Note: the PDK is modified. The flow below ran on IHP SG13G2 with a modified .lib file, in which the cells' delays, pin capacitances and power were randomly rescaled. The results are therefore not those of the original IHP SG13G2. The other PDK files (.lef, .gds, wire RC) are unchanged.

--- src/rtl/dds_pkg.sv ---
// Constants and sweep state encoding shared by the dds sweep sequencer and the dds core.
// The phase width here must match the dds phase-accumulator control input.
package dds_pkg;

  localparam int DDS_W_PHASE = 26;
  localparam int DDS_W_DWELL = 16;

  typedef enum logic {
    IDLE = 1'b0,
    RUN  = 1'b1
  } sweep_state_t;

endpackage

--- src/rtl/dds_dwell_timer.sv ---
// Loadable dwell down-counter; load takes a dwell count (0 behaves as 1).
// expire is high in the last cycle of the dwell, i.e. when the count sits at zero.
module dds_dwell_timer #(
  parameter int W = 16
) (
  input  logic         clk,
  input  logic         rst,
  input  logic         load,
  input  logic [W-1:0] value,
  output logic         expire
);

  logic [W-1:0] cnt;

  // Count D-1 down to 0 so the loaded word stays visible for exactly D cycles.
  always_ff @(posedge clk or posedge rst) begin
    if (rst) begin
      cnt <= '0;
    end else if (load) begin
      cnt <= (value == '0) ? '0 : value - W'(1);
    end else if (cnt != '0) begin
      cnt <= cnt - W'(1);
    end
  end

  assign expire = (cnt == '0);

endmodule

--- src/rtl/dds_sweep_ctrl.sv ---
// Linear frequency-sweep sequencer driving the dds phase-accumulator control word.
// First word appears two edges after i_start; no backpressure, config is shadowed at start.
module dds_sweep_ctrl
  import dds_pkg::*;
#(
  parameter int W_PHASE = DDS_W_PHASE,
  parameter int W_DWELL = DDS_W_DWELL
) (
  input  logic               i_sys_clk,
  input  logic               i_sys_rst,
  input  logic               i_start,
  input  logic               i_stop,
  input  logic               i_cont,
  input  logic [W_PHASE-1:0] i_f_start,
  input  logic [W_PHASE-1:0] i_f_stop,
  input  logic [W_PHASE-1:0] i_f_step,
  input  logic [W_DWELL-1:0] i_dwell,
  output logic [W_PHASE-1:0] o_dds_phase_accumulator_word,
  output logic               o_step_stb,
  output logic               o_busy,
  output logic               o_done
);

  sweep_state_t       state;
  logic               arm;
  logic [W_PHASE-1:0] word;
  logic               stb;
  logic               busy;
  logic               done;

  logic [W_PHASE-1:0] s_start;
  logic [W_PHASE-1:0] s_stop;
  logic [W_PHASE-1:0] s_step;
  logic [W_DWELL-1:0] s_dwell;
  logic               s_cont;
  logic               s_up;

  logic               expire;
  logic               load;
  logic               at_end;
  logic [W_PHASE:0]   sum;
  logic [W_PHASE-1:0] gap;
  logic [W_PHASE-1:0] next_word;

  assign load = ((state == IDLE) && arm) || ((state == RUN) && expire && !i_stop);

  dds_dwell_timer #(
    .W(W_DWELL)
  ) u_dwell (
    .clk   (i_sys_clk),
    .rst   (i_sys_rst),
    .load  (load),
    .value (s_dwell),
    .expire(expire)
  );

  // A zero step can never reach f_stop, so the start word is treated as the last one.
  assign at_end = (word == s_stop) || (s_step == '0);
  assign sum    = {1'b0, word} + {1'b0, s_step};
  assign gap    = word - s_stop;

  always_comb begin
    next_word = s_stop;
    if (s_up) begin
      if (sum < {1'b0, s_stop}) next_word = sum[W_PHASE-1:0];
    end else begin
      if (s_step < gap) next_word = word - s_step;
    end
  end

  always_ff @(posedge i_sys_clk or posedge i_sys_rst) begin
    if (i_sys_rst) begin
      state   <= IDLE;
      arm     <= 1'b0;
      word    <= '0;
      stb     <= 1'b0;
      busy    <= 1'b0;
      done    <= 1'b0;
      s_start <= '0;
      s_stop  <= '0;
      s_step  <= '0;
      s_dwell <= '0;
      s_cont  <= 1'b0;
      s_up    <= 1'b1;
    end else begin
      stb  <= 1'b0;
      done <= 1'b0;
      case (state)
        IDLE: begin
          if (arm) begin
            arm   <= 1'b0;
            word  <= s_start;
            stb   <= 1'b1;
            busy  <= 1'b1;
            state <= RUN;
          end else if (i_start && !i_stop) begin
            arm     <= 1'b1;
            s_start <= i_f_start;
            s_stop  <= i_f_stop;
            s_step  <= i_f_step;
            s_dwell <= i_dwell;
            s_cont  <= i_cont;
            s_up    <= (i_f_stop >= i_f_start);
          end
        end
        RUN: begin
          // Abort wins over dwell expiry; the current word is left on the dds.
          if (i_stop) begin
            state <= IDLE;
            busy  <= 1'b0;
          end else if (expire) begin
            if (at_end) begin
              done <= 1'b1;
              if (s_cont) begin
                word <= s_start;
                stb  <= 1'b1;
              end else begin
                state <= IDLE;
                busy  <= 1'b0;
              end
            end else begin
              word <= next_word;
              stb  <= 1'b1;
            end
          end
        end
        default: state <= IDLE;
      endcase
    end
  end

  assign o_dds_phase_accumulator_word = word;
  assign o_step_stb                   = stb;
  assign o_busy                       = busy;
  assign o_done                       = done;

endmodule

--- config.mk ---
export PLATFORM = ihp-sg13g2
export DESIGN_NAME = dds_sweep_ctrl
export DESIGN_NICKNAME = d
export VERILOG_FILES = /design/src/rtl/dds_pkg.sv /design/src/rtl/dds_dwell_timer.sv /design/src/rtl/dds_sweep_ctrl.sv
export SDC_FILE = /design/constraint.sdc
export NUM_CORES = 1
export LEC_CHECK = 0
export ABC_AREA = 1
export BUFFER_PORTS_ARGS = -buffer_cell sg13g2_buf_2
export CAP_MARGIN = 20
export CORE_AREA = 20 20 348 269
export CTS_BUF_LIST = sg13g2_buf_2 sg13g2_buf_4 sg13g2_buf_8
export DETAILED_ROUTE_END_ITERATION = 6
export DIE_AREA = 0 0 368 289
export LIB_FILES = /design/modified/sg13g2_stdcell_typ_1p20V_25C.lib
export SETUP_SLACK_MARGIN = 0.3
export SLEW_MARGIN = 10
export SYNTH_ARGS = -nofsm -noshare
export SYNTH_HDL_FRONTEND = slang
export SYNTH_SLANG_ARGS = --single-unit
--- constraint.sdc ---
create_clock -name i_sys_clk -period 3.8 [get_ports i_sys_clk]
set_input_delay 0.57 -clock i_sys_clk [delete_from_list [all_inputs] [get_ports i_sys_clk]]
set_output_delay 0.57 -clock i_sys_clk [all_outputs]
set_load 0.005 [all_outputs]
--- ihp-sg13g2_excerpts/config.mk ---
# From ihp-sg13g2/config.mk (excerpt)
# The design's config.mk overrides what is set with ?=.
export DONT_USE_CELLS += \
sg13g2_lgcp_1 \
sg13g2_sighold \
sg13g2_slgcp_1 \
sg13g2_dfrbp_2
export MIN_ROUTING_LAYER    ?= Metal2
export MAX_ROUTING_LAYER    ?= Metal5
--- ihp-sg13g2_excerpts/tech.lef ---
# From ihp-sg13g2/lef/sg13g2_tech.lef (excerpt)
LAYER Metal2
  TYPE ROUTING ;
  DIRECTION VERTICAL ;
  PITCH 0.48 ;
  WIDTH 0.20 ;
END Metal2
LAYER Metal3
  TYPE ROUTING ;
  DIRECTION HORIZONTAL ;
  PITCH 0.42 ;
  WIDTH 0.20 ;
END Metal3
LAYER Metal4
  TYPE ROUTING ;
  DIRECTION VERTICAL ;
  PITCH 0.48 ;
  WIDTH 0.20 ;
END Metal4
LAYER Metal5
  TYPE ROUTING ;
  DIRECTION HORIZONTAL ;
  PITCH 0.42 ;
  WIDTH 0.20 ;
END Metal5
# From ihp-sg13g2/lef/sg13g2_stdcell.lef (excerpt)
SITE CoreSite
  CLASS CORE ;
  SIZE 0.48 BY 3.78 ;
END CoreSite
--- ihp-sg13g2_excerpts/setRC.tcl ---
# From ihp-sg13g2/setRC.tcl (excerpt)
# Resistance in kohm and capacitance in pF, per um of wire. Final timing uses extracted values instead.
set_layer_rc -layer Metal2 -resistance 2.53519E-03 -capacitance 1.69121E-04
set_layer_rc -layer Metal3 -resistance 1.54329E-03 -capacitance 1.82832E-04
set_layer_rc -layer Metal4 -resistance 6.31424E-04 -capacitance 1.66454E-04
set_layer_rc -layer Metal5 -resistance 6.84051E-04 -capacitance 8.57431E-05
set_wire_rc -signal -resistance 2.07259E-03 -capacitance 1.73072E-04
set_wire_rc -clock -resistance 2.48603E-03 -capacitance 1.44812E-04
--- ihp-sg13g2_excerpts/modified/cells.lib ---
/* modified .lib: these are not the original PDK's values */
/* Excerpt of the modified library that the flow read. It holds, for a selection of cell families,
   the type with the most total area after synthesis of run 1. Some cells of the worst setup path
   after layout of run 1 are included. Delay tables are given for some arcs of that path, cut to the
   rows and columns near its slews and loads. The other tables are samples, cut to their first index
   points. Other cells, attributes and tables are omitted. */
/* /design/modified/sg13g2_stdcell_typ_1p20V_25C.lib (modified) */
library (sg13g2_stdcell_typ_1p20V_25C) {
  delay_model : table_lookup;
  capacitive_load_unit (1,pf);
  leakage_power_unit : "1pW";
  time_unit : "1ns";
  voltage_unit : "1V";
  input_threshold_pct_fall : 50;
  input_threshold_pct_rise : 50;
  nom_voltage : 1.2;
  output_threshold_pct_fall : 50;
  output_threshold_pct_rise : 50;
  slew_lower_threshold_pct_fall : 20;
  slew_lower_threshold_pct_rise : 20;
  slew_upper_threshold_pct_fall : 80;
  slew_upper_threshold_pct_rise : 80;
  power_lut_template (POWER_7x7ds1) {
    variable_1 : input_transition_time;
    variable_2 : total_output_net_capacitance;
  }
  lu_table_template (TIMING_DELAY_7x7ds1) {
    variable_1 : input_net_transition;
    variable_2 : total_output_net_capacitance;
  }
  power_lut_template (passive_POWER_7x1ds1) {
    variable_1 : input_transition_time;
  }
  cell (sg13g2_a21oi_1) {
    area : 9.072;
    cell_leakage_power : 137.372;
    pin (Y) {
      direction : "output";
      function : "!((A1*A2)+B1)";
      internal_power () {
        related_pin : "B1";
        rise_power (POWER_7x7ds1) {
          index_1 ("0.0186, 0.0966");
          index_2 ("0.001, 0.0234, 0.039");
          values ( \
            "0.00143311, 0.00171904, 0.00169266", \
            "0.00139512, 0.00156001, 0.0015907" \
          );
        }
      }
    }
    pin (A1) {
      direction : "input";
      capacitance : 0.00210974;
    }
    pin (A2) {
      direction : "input";
      capacitance : 0.00213464;
    }
    pin (B1) {
      direction : "input";
      capacitance : 0.0020148;
    }
  }
  cell (sg13g2_a21oi_2) {
    area : 14.5152;
    pin (Y) {
      direction : "output";
      function : "!((A1*A2)+B1)";
      timing () {
        related_pin : "A1";
        timing_sense : negative_unate;
        timing_type : combinational;
        cell_rise (TIMING_DELAY_7x7ds1) {
          index_1 ("0.0186, 0.0966");
          index_2 ("0.001, 0.0468");
          values ( \
            "0.0332976, 0.139246", \
            "0.0524924, 0.164497" \
          );
        }
      }
    }
    pin (A1) {
      direction : "input";
      capacitance : 0.00406913;
    }
    pin (A2) {
      direction : "input";
      capacitance : 0.0042562;
    }
    pin (B1) {
      direction : "input";
      capacitance : 0.00394808;
    }
  }
  cell (sg13g2_and2_1) {
    area : 9.072;
    cell_leakage_power : 110.088;
    pin (X) {
      direction : "output";
      function : "(A*B)";
      timing () {
        related_pin : "A";
        timing_sense : positive_unate;
        timing_type : combinational;
        cell_rise (TIMING_DELAY_7x7ds1) {
          index_1 ("0.0186, 0.0966, 0.174");
          index_2 ("0.001, 0.0234, 0.039");
          values ( \
            "0.0477342, 0.097259, 0.128725", \
            "0.0709108, 0.121136, 0.152548", \
            "0.0861199, 0.13694, 0.168515" \
          );
        }
      }
    }
    pin (A) {
      direction : "input";
      capacitance : 0.00205947;
    }
    pin (B) {
      direction : "input";
      capacitance : 0.00205426;
    }
  }
  cell (sg13g2_buf_1) {
    area : 7.2576;
    pin (X) {
      direction : "output";
      function : "A";
      timing () {
        related_pin : "A";
        timing_sense : positive_unate;
        timing_type : combinational;
        cell_rise (TIMING_DELAY_7x7ds1) {
          index_1 ("0.0966, 0.174, 0.3294");
          index_2 ("0.039, 0.0648");
          values ( \
            "0.196733, 0.269984", \
            "0.21863, 0.292005", \
            "0.25111, 0.324153" \
          );
        }
      }
    }
    pin (A) {
      direction : "input";
      capacitance : 0.00160701;
    }
  }
  cell (sg13g2_buf_16) {
    area : 45.36;
    cell_leakage_power : 983.627;
    pin (X) {
      direction : "output";
      function : "A";
    }
    pin (A) {
      direction : "input";
      capacitance : 0.0121054;
    }
  }
  cell (sg13g2_dfrbpq_1) {
    area : 48.9888;
    cell_leakage_power : 423.728;
    pin (Q) {
      direction : "output";
      function : "IQ";
      timing () {
        related_pin : "CLK";
        timing_sense : non_unate;
        timing_type : rising_edge;
        cell_rise (TIMING_DELAY_7x7ds1) {
          index_1 ("0.0186, 0.0966");
          index_2 ("0.001, 0.0234, 0.039, 0.0648");
          values ( \
            "0.10004, 0.141796, 0.169518, 0.215515", \
            "0.124085, 0.166209, 0.194006, 0.239773" \
          );
        }
      }
    }
    pin (CLK) {
      direction : "input";
      capacitance : 0.00191108;
      internal_power () {
        rise_power (passive_POWER_7x1ds1) {
          index_1 ("0.0186, 0.0966, 0.174");
          values ( \
            "0.0122619, 0.0118332, 0.0118625" \
          );
        }
      }
    }
    pin (D) {
      direction : "input";
      capacitance : 0.000979538;
    }
    pin (RESET_B) {
      direction : "input";
      capacitance : 0.0035098;
    }
    ff (IQ,IQN) {
      clear : "RESET_B'";
      clocked_on : "CLK";
      next_state : "D";
    }
  }
  cell (sg13g2_inv_1) {
    area : 5.4432;
    cell_leakage_power : 68.6735;
    pin (Y) {
      direction : "output";
      function : "!(A)";
    }
    pin (A) {
      direction : "input";
      capacitance : 0.00212191;
    }
  }
  cell (sg13g2_inv_4) {
    area : 10.8864;
    pin (Y) {
      direction : "output";
      function : "!(A)";
      timing () {
        related_pin : "A";
        timing_sense : negative_unate;
        timing_type : combinational;
        cell_fall (TIMING_DELAY_7x7ds1) {
          index_1 ("0.0186, 0.0966");
          index_2 ("0.001, 0.0936");
          values ( \
            "0.0159393, 0.070672", \
            "0.0313407, 0.115323" \
          );
        }
      }
    }
    pin (A) {
      direction : "input";
      capacitance : 0.00830361;
    }
  }
  cell (sg13g2_mux2_1) {
    area : 18.144;
    cell_leakage_power : 187.218;
    pin (X) {
      direction : "output";
      function : "(!S*A0)+(S*A1)";
      timing () {
        related_pin : "A0";
        timing_sense : positive_unate;
        timing_type : combinational;
        cell_rise (TIMING_DELAY_7x7ds1) {
          index_1 ("0.0186, 0.0966, 0.174");
          index_2 ("0.001, 0.0234, 0.039");
          values ( \
            "0.0762072, 0.144328, 0.187146", \
            "0.110464, 0.178905, 0.221816", \
            "0.133775, 0.203078, 0.246127" \
          );
        }
      }
    }
    pin (A0) {
      direction : "input";
      capacitance : 0.00211322;
    }
    pin (A1) {
      direction : "input";
      capacitance : 0.0021923;
    }
    pin (S) {
      direction : "input";
      capacitance : 0.00383824;
    }
  }
  cell (sg13g2_nand2_1) {
    area : 7.2576;
    cell_leakage_power : 115.369;
    pin (Y) {
      direction : "output";
      function : "!(A*B)";
      timing () {
        related_pin : "A";
        timing_sense : negative_unate;
        timing_type : combinational;
        cell_rise (TIMING_DELAY_7x7ds1) {
          index_1 ("0.0186, 0.0966, 0.174");
          index_2 ("0.001, 0.0234");
          values ( \
            "0.0190831, 0.0729627", \
            "0.0367127, 0.108791", \
            "0.0455106, 0.137179" \
          );
        }
      }
    }
    pin (A) {
      direction : "input";
      capacitance : 0.00268391;
    }
    pin (B) {
      direction : "input";
      capacitance : 0.00276965;
    }
  }
  cell (sg13g2_nor2_1) {
    area : 7.2576;
    cell_leakage_power : 66.3388;
    pin (Y) {
      direction : "output";
      function : "!(A+B)";
      timing () {
        related_pin : "B";
        timing_sense : negative_unate;
        timing_type : combinational;
        cell_rise (TIMING_DELAY_7x7ds1) {
          index_1 ("0.0186, 0.0966, 0.174");
          index_2 ("0.001, 0.0234");
          values ( \
            "0.0276461, 0.13095", \
            "0.0454883, 0.158487", \
            "0.0551259, 0.18443" \
          );
        }
      }
      internal_power () {
        related_pin : "B";
        rise_power (POWER_7x7ds1) {
          index_1 ("0.0186, 0.0966, 0.174");
          index_2 ("0.001, 0.0234");
          values ( \
            "0.00139557, 0.0016566", \
            "0.00134345, 0.00149835", \
            "0.00143972, 0.00148453" \
          );
        }
      }
    }
    pin (A) {
      direction : "input";
      capacitance : 0.00200685;
    }
    pin (B) {
      direction : "input";
      capacitance : 0.00192658;
    }
  }
  cell (sg13g2_o21ai_1) {
    area : 9.072;
    cell_leakage_power : 91.1808;
    pin (Y) {
      direction : "output";
      function : "!((A1+A2)*B1)";
      timing () {
        related_pin : "A1";
        timing_sense : negative_unate;
        timing_type : combinational;
        cell_rise (TIMING_DELAY_7x7ds1) {
          index_1 ("0.0186, 0.0966, 0.174");
          index_2 ("0.001, 0.0234, 0.039");
          values ( \
            "0.0681783, 0.2281, 0.337604", \
            "0.0972553, 0.261153, 0.370945", \
            "0.116162, 0.28944, 0.399635" \
          );
        }
      }
    }
    pin (A1) {
      direction : "input";
      capacitance : 0.00249495;
    }
    pin (A2) {
      direction : "input";
      capacitance : 0.00247204;
    }
    pin (B1) {
      direction : "input";
      capacitance : 0.00237513;
    }
  }
  cell (sg13g2_or2_1) {
    area : 9.072;
    cell_leakage_power : 180.385;
    pin (X) {
      direction : "output";
      function : "(A+B)";
      timing () {
        related_pin : "A";
        timing_sense : positive_unate;
        timing_type : combinational;
        cell_rise (TIMING_DELAY_7x7ds1) {
          index_1 ("0.0186, 0.0966, 0.174");
          index_2 ("0.001, 0.0234");
          values ( \
            "0.0653854, 0.141916", \
            "0.108495, 0.185632", \
            "0.136297, 0.214442" \
          );
        }
      }
    }
    pin (A) {
      direction : "input";
      capacitance : 0.00199969;
    }
    pin (B) {
      direction : "input";
      capacitance : 0.00186067;
    }
  }
  cell (sg13g2_xnor2_1) {
    area : 14.5152;
    cell_leakage_power : 276.569;
    pin (Y) {
      direction : "output";
      function : "!(A^B)";
      timing () {
        related_pin : "A";
        timing_sense : non_unate;
        timing_type : combinational;
        cell_rise (TIMING_DELAY_7x7ds1) {
          index_1 ("0.0186, 0.0966");
          index_2 ("0.001, 0.0234, 0.039");
          values ( \
            "0.0576599, 0.1976, 0.292928", \
            "0.0868541, 0.231698, 0.327412" \
          );
        }
      }
    }
    pin (A) {
      direction : "input";
      capacitance : 0.00511583;
    }
    pin (B) {
      direction : "input";
      capacitance : 0.00463036;
    }
  }
}
(results with the modified .lib)
* Use of the excerpt's cells after synthesis of run 1
** Instances and area
- dfrbpq_1 :: count 143, area of all instances 7005.4 um^2
- nor2_1 :: count 458, area of all instances 3324.0 um^2
- a21oi_1 :: count 159, area of all instances 1442.4 um^2
- inv_1 :: count 221, area of all instances 1202.9 um^2
- nand2_1 :: count 147, area of all instances 1066.9 um^2
- buf_16 :: count 21, area of all instances 952.6 um^2
- a21oi_2 :: count 57, area of all instances 827.4 um^2
- xnor2_1 :: count 44, area of all instances 638.7 um^2
- o21ai_1 :: count 67, area of all instances 607.8 um^2
- buf_1 :: count 49, area of all instances 355.6 um^2
- inv_4 :: count 15, area of all instances 163.3 um^2
- mux2_1 :: count 8, area of all instances 145.2 um^2
- and2_1 :: count 8, area of all instances 72.6 um^2
- or2_1 :: count 1, area of all instances 9.1 um^2
- types not in the excerpt (23) :: count 529, area of all instances 6173.0 um^2
- all cells :: count 1927, area of all instances 23986.8 um^2

* Worst setup path after layout of run 1, arc by arc
Loads are pin plus wire capacitance. Wire resistance can move a delay away from a plain table lookup.
** Start of the path
- Kind :: reg-to-reg
- Launch clock arrival :: 0.2814 ns
** Arc by arc
- dfrbpq_1 :: timing arc CLK->Q, edges rise->rise, wire delay to the input 0.0000 ns, input slew 0.0245 ns, fanout 5, load 0.0349 pF, cell delay 0.1638 ns
- nor2_1 :: timing arc A->Y, edges rise->fall, wire delay to the input 0.0005 ns, input slew 0.0939 ns, fanout 1, load 0.0050 pF, cell delay 0.0494 ns
- nor2_2 :: timing arc A->Y, edges fall->rise, wire delay to the input 0.0000 ns, input slew 0.0311 ns, fanout 3, load 0.0196 pF, cell delay 0.0776 ns
- inv_4 :: timing arc A->Y, edges rise->fall, wire delay to the input 0.0001 ns, input slew 0.0745 ns, fanout 2, load 0.0067 pF, cell delay 0.0316 ns
- nor2_2 :: timing arc B->Y, edges fall->rise, wire delay to the input 0.0001 ns, input slew 0.0202 ns, fanout 1, load 0.0046 pF, cell delay 0.0332 ns
- nor2_2 :: timing arc B->Y, edges rise->fall, wire delay to the input 0.0000 ns, input slew 0.0324 ns, fanout 2, load 0.0106 pF, cell delay 0.0285 ns
- nor2_2 :: timing arc B->Y, edges fall->rise, wire delay to the input 0.0001 ns, input slew 0.0246 ns, fanout 2, load 0.0076 pF, cell delay 0.0413 ns
- nor3_2 :: timing arc C->Y, edges rise->fall, wire delay to the input 0.0001 ns, input slew 0.0388 ns, fanout 2, load 0.0088 pF, cell delay 0.0294 ns
- nor3_2 :: timing arc C->Y, edges fall->rise, wire delay to the input 0.0001 ns, input slew 0.0288 ns, fanout 1, load 0.0056 pF, cell delay 0.0549 ns
- nor2_2 :: timing arc B->Y, edges rise->fall, wire delay to the input 0.0001 ns, input slew 0.0566 ns, fanout 3, load 0.0129 pF, cell delay 0.0382 ns
- nor2_2 :: timing arc B->Y, edges fall->rise, wire delay to the input 0.0002 ns, input slew 0.0304 ns, fanout 2, load 0.0084 pF, cell delay 0.0447 ns
- nor3_2 :: timing arc C->Y, edges rise->fall, wire delay to the input 0.0001 ns, input slew 0.0409 ns, fanout 2, load 0.0108 pF, cell delay 0.0318 ns
- (+18 left out)
- nand2_1 :: timing arc A->Y, edges fall->rise, wire delay to the input 0.0000 ns, input slew 0.0436 ns, fanout 1, load 0.0048 pF, cell delay 0.0350 ns
- nor2_2 :: timing arc A->Y, edges rise->fall, wire delay to the input 0.0000 ns, input slew 0.0307 ns, fanout 1, load 0.0024 pF, cell delay 0.0230 ns
- nor2_1 :: timing arc B->Y, edges fall->rise, wire delay to the input 0.0000 ns, input slew 0.0137 ns, fanout 1, load 0.0047 pF, cell delay 0.0436 ns
- nor2b_2 :: timing arc A->Y, edges rise->fall, wire delay to the input 0.0000 ns, input slew 0.0453 ns, fanout 8, load 0.0417 pF, cell delay 0.0658 ns
- nor2_2 :: timing arc B->Y, edges fall->rise, wire delay to the input 0.0004 ns, input slew 0.0625 ns, fanout 8, load 0.0425 pF, cell delay 0.1359 ns
- buf_1 :: timing arc A->X, edges rise->rise, wire delay to the input 0.0010 ns, input slew 0.1470 ns, fanout 6, load 0.0420 pF, cell delay 0.2188 ns
- buf_1 :: timing arc A->X, edges rise->rise, wire delay to the input 0.0014 ns, input slew 0.1802 ns, fanout 7, load 0.0438 pF, cell delay 0.2328 ns
- nor2_2 :: timing arc B->Y, edges rise->fall, wire delay to the input 0.0008 ns, input slew 0.1876 ns, fanout 1, load 0.0064 pF, cell delay 0.0512 ns
- nor3_2 :: timing arc C->Y, edges fall->rise, wire delay to the input 0.0001 ns, input slew 0.0354 ns, fanout 1, load 0.0092 pF, cell delay 0.0689 ns
- nor2_2 :: timing arc B->Y, edges rise->fall, wire delay to the input 0.0002 ns, input slew 0.0773 ns, fanout 1, load 0.0063 pF, cell delay 0.0344 ns
- a21oi_2 :: timing arc A1->Y, edges fall->rise, wire delay to the input 0.0001 ns, input slew 0.0453 ns, fanout 1, load 0.0052 pF, cell delay 0.0497 ns
- nor2_2 :: timing arc B->Y, edges rise->fall, wire delay to the input 0.0000 ns, input slew 0.0404 ns, fanout 1, load 0.0033 pF, cell delay 0.0222 ns
** At the end point
- Arrival time :: 2.8299 ns
- Required time :: 4.0137 ns
- Setup slack :: 1.1838 ns

(results with the modified .lib)
==> impl_metrics.py, run 1 <==
metrics = {
    "setup_path": {
        "critical_path.reg2reg.startpoint": "o_dds_phase_accumulator_word[1]$_DFFE_PP0P_",
        "critPathCaptureType": "flop",
        "setup.worst_path.start_class": "flop",
        "cp-startpoint": "o_dds_phase_accumulator_word[1]$_DFFE_PP0P_",
        "critPathMaxStageDelay_ps": 230,
        "crit_slowest_cell": "sg13g2_buf_1",
        "cp.arrival_ps": 2830,
        "cp_max_fo": 8,
        "timing.setup.critical_path_class": "flop to flop",
        "crit_required_ps": 4010,
        "reg2reg_depth": 41,
        "worst_path_most_repeated_cell": "sg13g2_nor2_2",
        "r2r_slack_ps": 1180,
        "timing.rr.end": "o_dds_phase_accumulator_word[3]$_DFFE_PP0P_",
    },
    "clocking": {
        "cts-buffers-inserted": 49,
        "clock-root-buffer": "sg13g2_buf_8",
        "cts_num_sinks": 143,
        "post_cts.repair.setup_buffers": 0,
        "clk_latency_ps": 290,
        "clock_tree_from_tritoncts": "done",
        "clockBufferDepth": 3,
        "path_clk_slew_ps": 30,
        "post_cts_resized": 0,
        "postCtsHoldBufs": 0,
        "h_tree_levels": 5,
    },
    "status": {
        "status": "complete, but fails checks",
        "failed_checks": "max-fanout violations",
    },
    "min_path": {
        "worstHoldPathCells": 2,
        "holdCritStartpoint": "s_start[16]$_DFFE_PP0P_",
        "timing.hold.worst_endpoint": "s_start[16]$_DFFE_PP0P_",
        "min_path_type": "flop to flop",
    },
    "finish": {
        "final_layout_size_suffix_gt1_share_pct": 25.0,
        "diodes": 0,
        "fillCellCount": 5585,
        "nets": 2171,
        "area_delta_synth_final_pct": 2.49,
    },
    "floorplan": {
        "effective_utilization_at_floorplan_pct": 29.8,
        "die_height_um": 289,
        "num_io_pins": 128,
        "tap_cells": 0,
        "dieArea_sq_mm": 0.106,
        "chipWidth_um": 368,
        "placeableCoreArea_sq_mm": 0.0806,
        "placement_rows": 65,
    },
    "yosys": {
        "ys_seq_area_share_pct": 29.2,
        "yosysWarningCount": 1,
        "cell_count_after_synthesis": 1927,
        "synthDistinctLibCells": 37,
        "mappedNetlistArea_sq_mm": 0.0240,
        "postSynthNetCount": 2026,
        "syn_avg_cell_area_sq_um": 12.4,
        "synth-seq-cells": 143,
    },
    "global_routing": {
        "antenna_found_initial": 0,
        "gr-usage-metal2_pct": 15.9,
        "grt_overflow_total": 0,
        "grt.busiest_layer": "Metal2",
        "gr-usage-metal3_pct": 11.0,
        "grt_start_max_net_pins": 17,
        "global_route.usage.metal4_pct": 0.0436,
        "grt_pass1_wl_mm": 84.0,
        "grt_pass1_vias": 12400,
        "grt_usage_pct": 6.64,
    },
    "sta": {
        "worst_slew_pin_slew_ps": 446,
        "fin_worst_skew_ps": 9.90,
        "rsz_0062_raised_after_global_routing": "false",
        "fanout_violations": 1,
        "setup_tns_ps": 0,
        "finalSetupViolations": 0,
        "min_period_over_period_pct": 68.8,
        "achievable-frequency_ghz": 0.382,
        "report.final.slew_viol_count": 0,
        "final_hold_viol_count": 0,
        "worst_slew_margin_rel_pct": 82.2,
        "min_period_ps": 2620,
    },
    "flow_run": {
        "cap_viol_max_count": 0,
    },
    "route": {
        "firstDrtPassIters": 5,
        "route.final.wire_length_mm": 54.6,
        "via_to_cell_ratio": 5.81,
        "dr.first_iter.drc_count": 545,
        "antenna_left": 0,
        "drc_errors": 0,
        "avg_wl_per_cell_um": 26.2,
        "dr_total_vias": 12100,
    },
    "placed_design": {
        "place.gp.congestion": 0.502,
        "post-dp-hpwl_mm": 45.4,
        "port-buffer-count": 127,
    },
}
[kinds of logic after synthesis]
group           synth area share [%]
simple gates                    35.7
mux                            0.605
flops                           29.2
buf+inv                         17.8
xor+xnor                        2.97
compound gates                  13.8
[synth_stat cells, drive strengths merged]
| cell | count | area [sq um] |
|---|---|---|
| dlygate4sd2 | 1 | 14.5 |
| nand3b | 7 | 88.9 |
| a21o | 1 | 12.7 |
| or2 | 1 | 9.07 |
| xor2 | 5 | 72.6 |
| a21oi | 216 | 2270 |
| dfrbpq | 143 | 7010 |
| nor2 | 596 | 4830 |
| nor3 | 73 | 844 |
| nand4 | 11 | 120 |
| and2 | 8 | 72.6 |
| inv | 288 | 1770 |
| nand2 | 156 | 1160 |
| a22oi | 36 | 391 |
| mux2 | 8 | 145 |
| nand2b | 33 | 316 |
| a221oi | 2 | 29.0 |
| xnor2 | 44 | 639 |
| nor2b | 85 | 934 |
| buf | 129 | 2480 |
| nor4 | 7 | 87.1 |
| o21ai | 67 | 608 |
| nand3 | 10 | 90.7 |
[layer usage]
layer	wire length (um)	up-vias
Metal3	24600	255
Metal5	62	-
Metal2	28500	5490
Metal4	1430	4
Metal1	-	6370
[cell usage in the layout (no fill, tap or decap), types with 50 or more instances in the layout]
cell               n
sg13g2_nor2_1    458
sg13g2_inv_1     236
sg13g2_a21oi_1   159
sg13g2_nand2_1   147
sg13g2_dfrbpq_1  143
sg13g2_nor2_2    138
sg13g2_buf_2     127
sg13g2_buf_1      97
sg13g2_o21ai_1    67
sg13g2_a21oi_2    57
sg13g2_inv_2      50
[cell type report]
cell class / count / area (sq um) / share of cell area [%]
Multi-Input combinational cell: 1366 / 12700 / 51.7
Sequential cell: 143 / 7010 / 28.5
Timing Repair Buffer: 224 / 1860 / 7.55
Inverter: 288 / 1770 / 7.18
Clock buffer: 49 / 1160 / 4.70
Clock inverter: 15 / 81.6 / 0.332
[worst max-delay path, delay by kind of cell, from the launching register on]
family,cells,cell delay (ps)
AND/OR/NAND/NOR,36,1680
buffers and inverters,3,480
flip-flops,1,160
XOR/XNOR,1,140
AO/OA/AOI/OAI,1,50
[through the flow]
step                setup slack, ps  hold WS, ps  std cells  util (%)  cell area [sq um]
detailed placement             1200          190       2021      29.0              23300
floorplan                      1540          176       1927         -              24000
global placement               1260          191       2021      29.0              23300
finish                         1180          196       2085      30.5              24600
CTS                            1190          194       2085      30.5              24600
global route                    887          208       2085      30.5              24600
[worst max path at each step]
stage	slack [ps]	cells after the start	endpoint
4_1_cts	1190	40	o_dds_phase_accumulator_word[3]$_DFFE_PP0P_
2_1_floorplan	1540	1	arm$_DFFE_PP0N_
3_5_place_dp	1200	41	o_dds_phase_accumulator_word[3]$_DFFE_PP0P_
3_3_place_gp	1260	39	o_dds_phase_accumulator_word[1]$_DFFE_PP0P_
6_report	1180	41	o_dds_phase_accumulator_word[3]$_DFFE_PP0P_
5_1_grt	890	40	o_dds_phase_accumulator_word[1]$_DFFE_PP0P_
[flip-flops by register name (all words and copies together), names as in the netlist, 16 cells and up]
register                      count
o_dds_phase_accumulator_word     26
s_stop                           26
u_dwell.cnt                      16
s_step                           26
s_start                          26
s_dwell                          16
Power of run 1 is left out: the tool's default activity adds up to more than one toggle a clock period on the data nets, which glitch-free logic cannot reach.
==> run 2: changes to the inputs <==
--- a/config.mk
+++ b/config.mk
@@ -5,13 +5,13 @@
 export SDC_FILE = /design/constraint.sdc
 export NUM_CORES = 1
 export LEC_CHECK = 0
-export ABC_AREA = 1
+export ABC_AREA = 0
 export BUFFER_PORTS_ARGS = -buffer_cell sg13g2_buf_2
 export CAP_MARGIN = 20
-export CORE_AREA = 20 20 348 269
+export CORE_AREA = 20 20 359 278
 export CTS_BUF_LIST = sg13g2_buf_2 sg13g2_buf_4 sg13g2_buf_8
 export DETAILED_ROUTE_END_ITERATION = 6
-export DIE_AREA = 0 0 368 289
+export DIE_AREA = 0 0 379 298
 export LIB_FILES = /design/modified/sg13g2_stdcell_typ_1p20V_25C.lib
 export SETUP_SLACK_MARGIN = 0.3
 export SLEW_MARGIN = 10
==> constraint.sdc (replaced) <==
create_clock -name i_sys_clk -period 2.4 [get_ports i_sys_clk]
set_input_delay 0.36 -clock i_sys_clk [delete_from_list [all_inputs] [get_ports i_sys_clk]]
set_output_delay 0.36 -clock i_sys_clk [all_outputs]
set_load 0.005 [all_outputs]
(results with the modified .lib)
==> impl_metrics.py, run 2 <==
metrics = {
    "sta": {
        "final_hold_viol_count": 0,
        "fanout_violations": 1,
        "min_period_over_period_pct": 100,
        "worst_slew_margin_rel_pct": 75.7,
        "rsz_0062_raised_after_global_routing": "true",
        "achievable-frequency_ghz": 0.416,
        "min_period_ps": 2400,
        "fin_worst_skew_ps": 10.0,
        "hold-worst-slack_ps": 208,
        "worst_slew_pin_slew_ps": 609,
        "finalSetupViolations": 1,
        "postLayoutSetupSlackWorst_ps": -4.05,
        "report.final.slew_viol_count": 0,
    },
    "clocking": {
        "clockBufferDepth": 3,
        "h_tree_levels": 5,
        "postCtsHoldBufs": 0,
        "cts-buffers-inserted": 49,
        "clock-root-buffer": "sg13g2_buf_8",
        "clk_latency_ps": 300,
        "path_clk_slew_ps": 30,
        "cts_num_sinks": 143,
        "clock_tree_from_tritoncts": "done",
    },
    "floorplan": {
        "effective_utilization_at_floorplan_pct": 29.9,
        "tap_cells": 0,
        "num_io_pins": 128,
        "placement_rows": 67,
        "chipWidth_um": 379,
        "dieArea_sq_mm": 0.113,
        "die_height_um": 298,
        "placeableCoreArea_sq_mm": 0.0857,
    },
    "route": {
        "firstDrtPassIters": 5,
        "dr_total_vias": 14700,
        "antenna_left": 0,
        "dr.first_iter.drc_count": 1082,
        "avg_wl_per_cell_um": 31.9,
        "via_to_cell_ratio": 6.75,
        "route.final.wire_length_mm": 69.5,
        "drc_errors": 0,
    },
    "placed_design": {
        "port-buffer-count": 127,
        "post-dp-hpwl_mm": 55.4,
        "place.gp.congestion": 0.533,
    },
    "yosys": {
        "postSynthNetCount": 2057,
        "synth-main-ff-cell": "sg13g2_dfrbpq_1",
        "yosys.area_share.simple_pct": 27.7,
        "synthDistinctLibCells": 40,
        "synth-xor-area-share_pct": 6.69,
        "yosys.cell_count.top_type": "sg13g2_o21ai_1",
        "yosysWarningCount": 1,
        "cell_count_after_synthesis": 1958,
        "ys_seq_area_share_pct": 27.3,
        "mappedNetlistArea_sq_mm": 0.0256,
        "synth_commonest_cells": "sg13g2_o21ai_1, sg13g2_nand2_1, sg13g2_buf_1",
        "muxShareOfSynthArea_pct": 6.10,
        "library_cell_with_the_largest_summed_area_after_synthesis": "sg13g2_dfrbpq_1",
        "synth-seq-cells": 143,
        "synth_comb_area_leader": "simple AND/OR/NAND/NOR gates",
        "syn_avg_cell_area_sq_um": 13.1,
        "synth_compound_area_share_pct": 18.5,
        "synthDominantCellAreaShare_pct": 27.3,
        "synth_top_cells_by_area": "sg13g2_dfrbpq_1, sg13g2_o21ai_1, sg13g2_mux2_1",
    },
    "setup_path": {
        "timing.setup.critical_path_class": "flop to flop",
        "cp_max_fo": 5,
        "critical_path.reg2reg.startpoint": "o_dds_phase_accumulator_word[1]$_DFFE_PP0P_",
        "worst_path_most_repeated_cell": "sg13g2_buf_2",
        "crit_required_ps": 2610,
        "critPathMaxStageDelay_ps": 250,
        "cp.arrival_ps": 2610,
        "cp_top_family": "simple AND/OR/NAND/NOR gates",
        "reg2reg_depth": 21,
        "crit_slowest_cell": "sg13g2_or4_1",
        "timing.rr.end": "o_dds_phase_accumulator_word[1]$_DFFE_PP0P_",
        "critical_path.cell_chain": "buf_1, nor2_2, nor3_2, o21ai_1, buf_1, buf_2, buf_1, nand3_1, buf_2, o21ai_1, nand2_1, a21oi_1, nor4_2, or4_1, a21o_1, a221oi_1, buf_2, nand2_2, buf_2, mux4_1, a21oi_2",
        "worst-path-buf-inv": 7,
        "critPathCaptureType": "flop",
        "setup.worst_path.start_class": "flop",
        "r2r_slack_ps": -4,
    },
    "finish": {
        "most-common-layout-cells": "sg13g2_buf_1, sg13g2_buf_2, sg13g2_o21ai_1",
        "final_layout_size_suffix_gt1_share_pct": 14.7,
        "area_delta_synth_final_pct": 9.30,
        "final_core_utilization_pct": 32.7,
        "diodes": 0,
        "seqCellArea_sq_mm": 0.00701,
        "fillCellCount": 5731,
        "footprint_of_the_multi_input_gates_sq_mm": 0.0153,
        "final_common_cell": "sg13g2_buf_1",
        "nets": 2263,
    },
    "status": {
        "failed_checks": "max-fanout violations, negative setup slack",
        "status": "complete, but fails checks",
    },
    "global_routing": {
        "grt_usage_pct": 7.83,
        "grt_pass1_wl_mm": 104,
        "antenna_found_initial": 0,
        "grt_start_max_net_pins": 17,
        "grt_overflow_total": 0,
        "grt_pass1_vias": 14600,
    },
    "min_path": {
        "worstHoldPathCells": 3,
        "holdCritStartpoint": "i_f_step[22]",
        "timing.hold.worst_endpoint": "s_step[22]$_DFFE_PP0P_",
        "min_path_type": "input port to flop",
    },
    "flow_run": {
        "cap_viol_max_count": 0,
    },
}
==> run 2: timing repair <==
item                                    4_1_cts  5_1_grt
gates resized for setup                      78       44
pin swaps                                    64       54
gates cloned                                  0        0
hold endpoints to repair                      0        0
setup buffers                                53       33
endpoints found under the setup margin       26       34
==> run 2: logic make-up after synthesis <==
kind of cell	count (synthesis)
simple gates	787
compound gates	458
buf+inv	367
flops	143
xor+xnor	118
mux	85
==> run 2: cell type report <==
| cell class | count | share of cell area [%] |
|---|---|---|
| repair buffers | 435 | 14.1 |
| clock buffers | 49 | 4.13 |
| multi-input cells | 1448 | 54.7 |
| inverters | 87 | 1.71 |
| flip-flops and latches | 143 | 25.0 |
| clock inverters | 15 | 0.292 |
==> run 2: worst register-to-register path, stage by stage (launching register included) <==
cell and delay, ps:
sg13g2_dfrbpq_2 120, sg13g2_buf_1 70, sg13g2_nor2_2 60, sg13g2_nor3_2 40
sg13g2_o21ai_1 120, sg13g2_buf_1 100, sg13g2_buf_2 70, sg13g2_buf_1 70
sg13g2_nand3_1 100, sg13g2_buf_2 110, sg13g2_o21ai_1 90, sg13g2_nand2_1 60
sg13g2_a21oi_1 140, sg13g2_nor4_2 70, sg13g2_or4_1 250, sg13g2_a21o_1 110
sg13g2_a221oi_1 160, sg13g2_buf_2 130, sg13g2_nand2_2 100, sg13g2_buf_2 110
sg13g2_mux4_1 180, sg13g2_a21oi_2 60
==> run 2: metal layers <==
| metal | global-route usage, % | wire, um | up-vias | part of all wire [%] |
|---|---|---|---|---|
| Metal5 | 0.111 | 324 | - | 0.47 |
| Metal3 | 13.2 | 31900 | 702 | 46 |
| Metal1 | - | - | 7191 | - |
| Metal2 | 17.9 | 32800 | 6775 | 47 |
| Metal4 | 0.593 | 4560 | 27 | 6.6 |
==> run 2: per-stage QoR <==
stage / area, sq um / worst slack (ps) / setup TNS [ps] / cells
3_5_place_dp: 25400 / -47.7 / -233 / 2027
4_1_cts: 27500 / 80.7 / 0 / 2144
3_3_place_gp: 25400 / -27.4 / -33.7 / 2027
6_report: 28000 / -4.05 / -4.05 / 2177
5_1_grt: 28000 / -155 / -2380 / 2177
2_1_floorplan: 25700 / 178 / 0 / 1958
==> run 2: how the worst max path moves through the flow <==
| stage | start | slack (ps) | depth (start not counted) | endpoint |
|---|---|---|---|---|
| 6_report | o_dds_phase_accumulator_word[1]$_DFFE_PP0P_ | -4 | 21 | o_dds_phase_accumulator_word[1]$_DFFE_PP0P_ |
| 5_1_grt | o_dds_phase_accumulator_word[1]$_DFFE_PP0P_ | -150 | 18 | o_dds_phase_accumulator_word[1]$_DFFE_PP0P_ |
| 4_1_cts | s_step[1]$_DFFE_PP0P_ | 80 | 21 | o_dds_phase_accumulator_word[0]$_DFFE_PP0P_ |
| 3_5_place_dp | o_dds_phase_accumulator_word[4]$_DFFE_PP0P_ | -50 | 17 | o_dds_phase_accumulator_word[21]$_DFFE_PP0P_ |
| 3_3_place_gp | s_step[1]$_DFFE_PP0P_ | -30 | 17 | o_dds_phase_accumulator_word[1]$_DFFE_PP0P_ |
| 2_1_floorplan | o_dds_phase_accumulator_word[1]$_DFFE_PP0P_ | 180 | 24 | o_dds_phase_accumulator_word[0]$_DFFE_PP0P_ |
Power of run 2 is left out for the same reason.
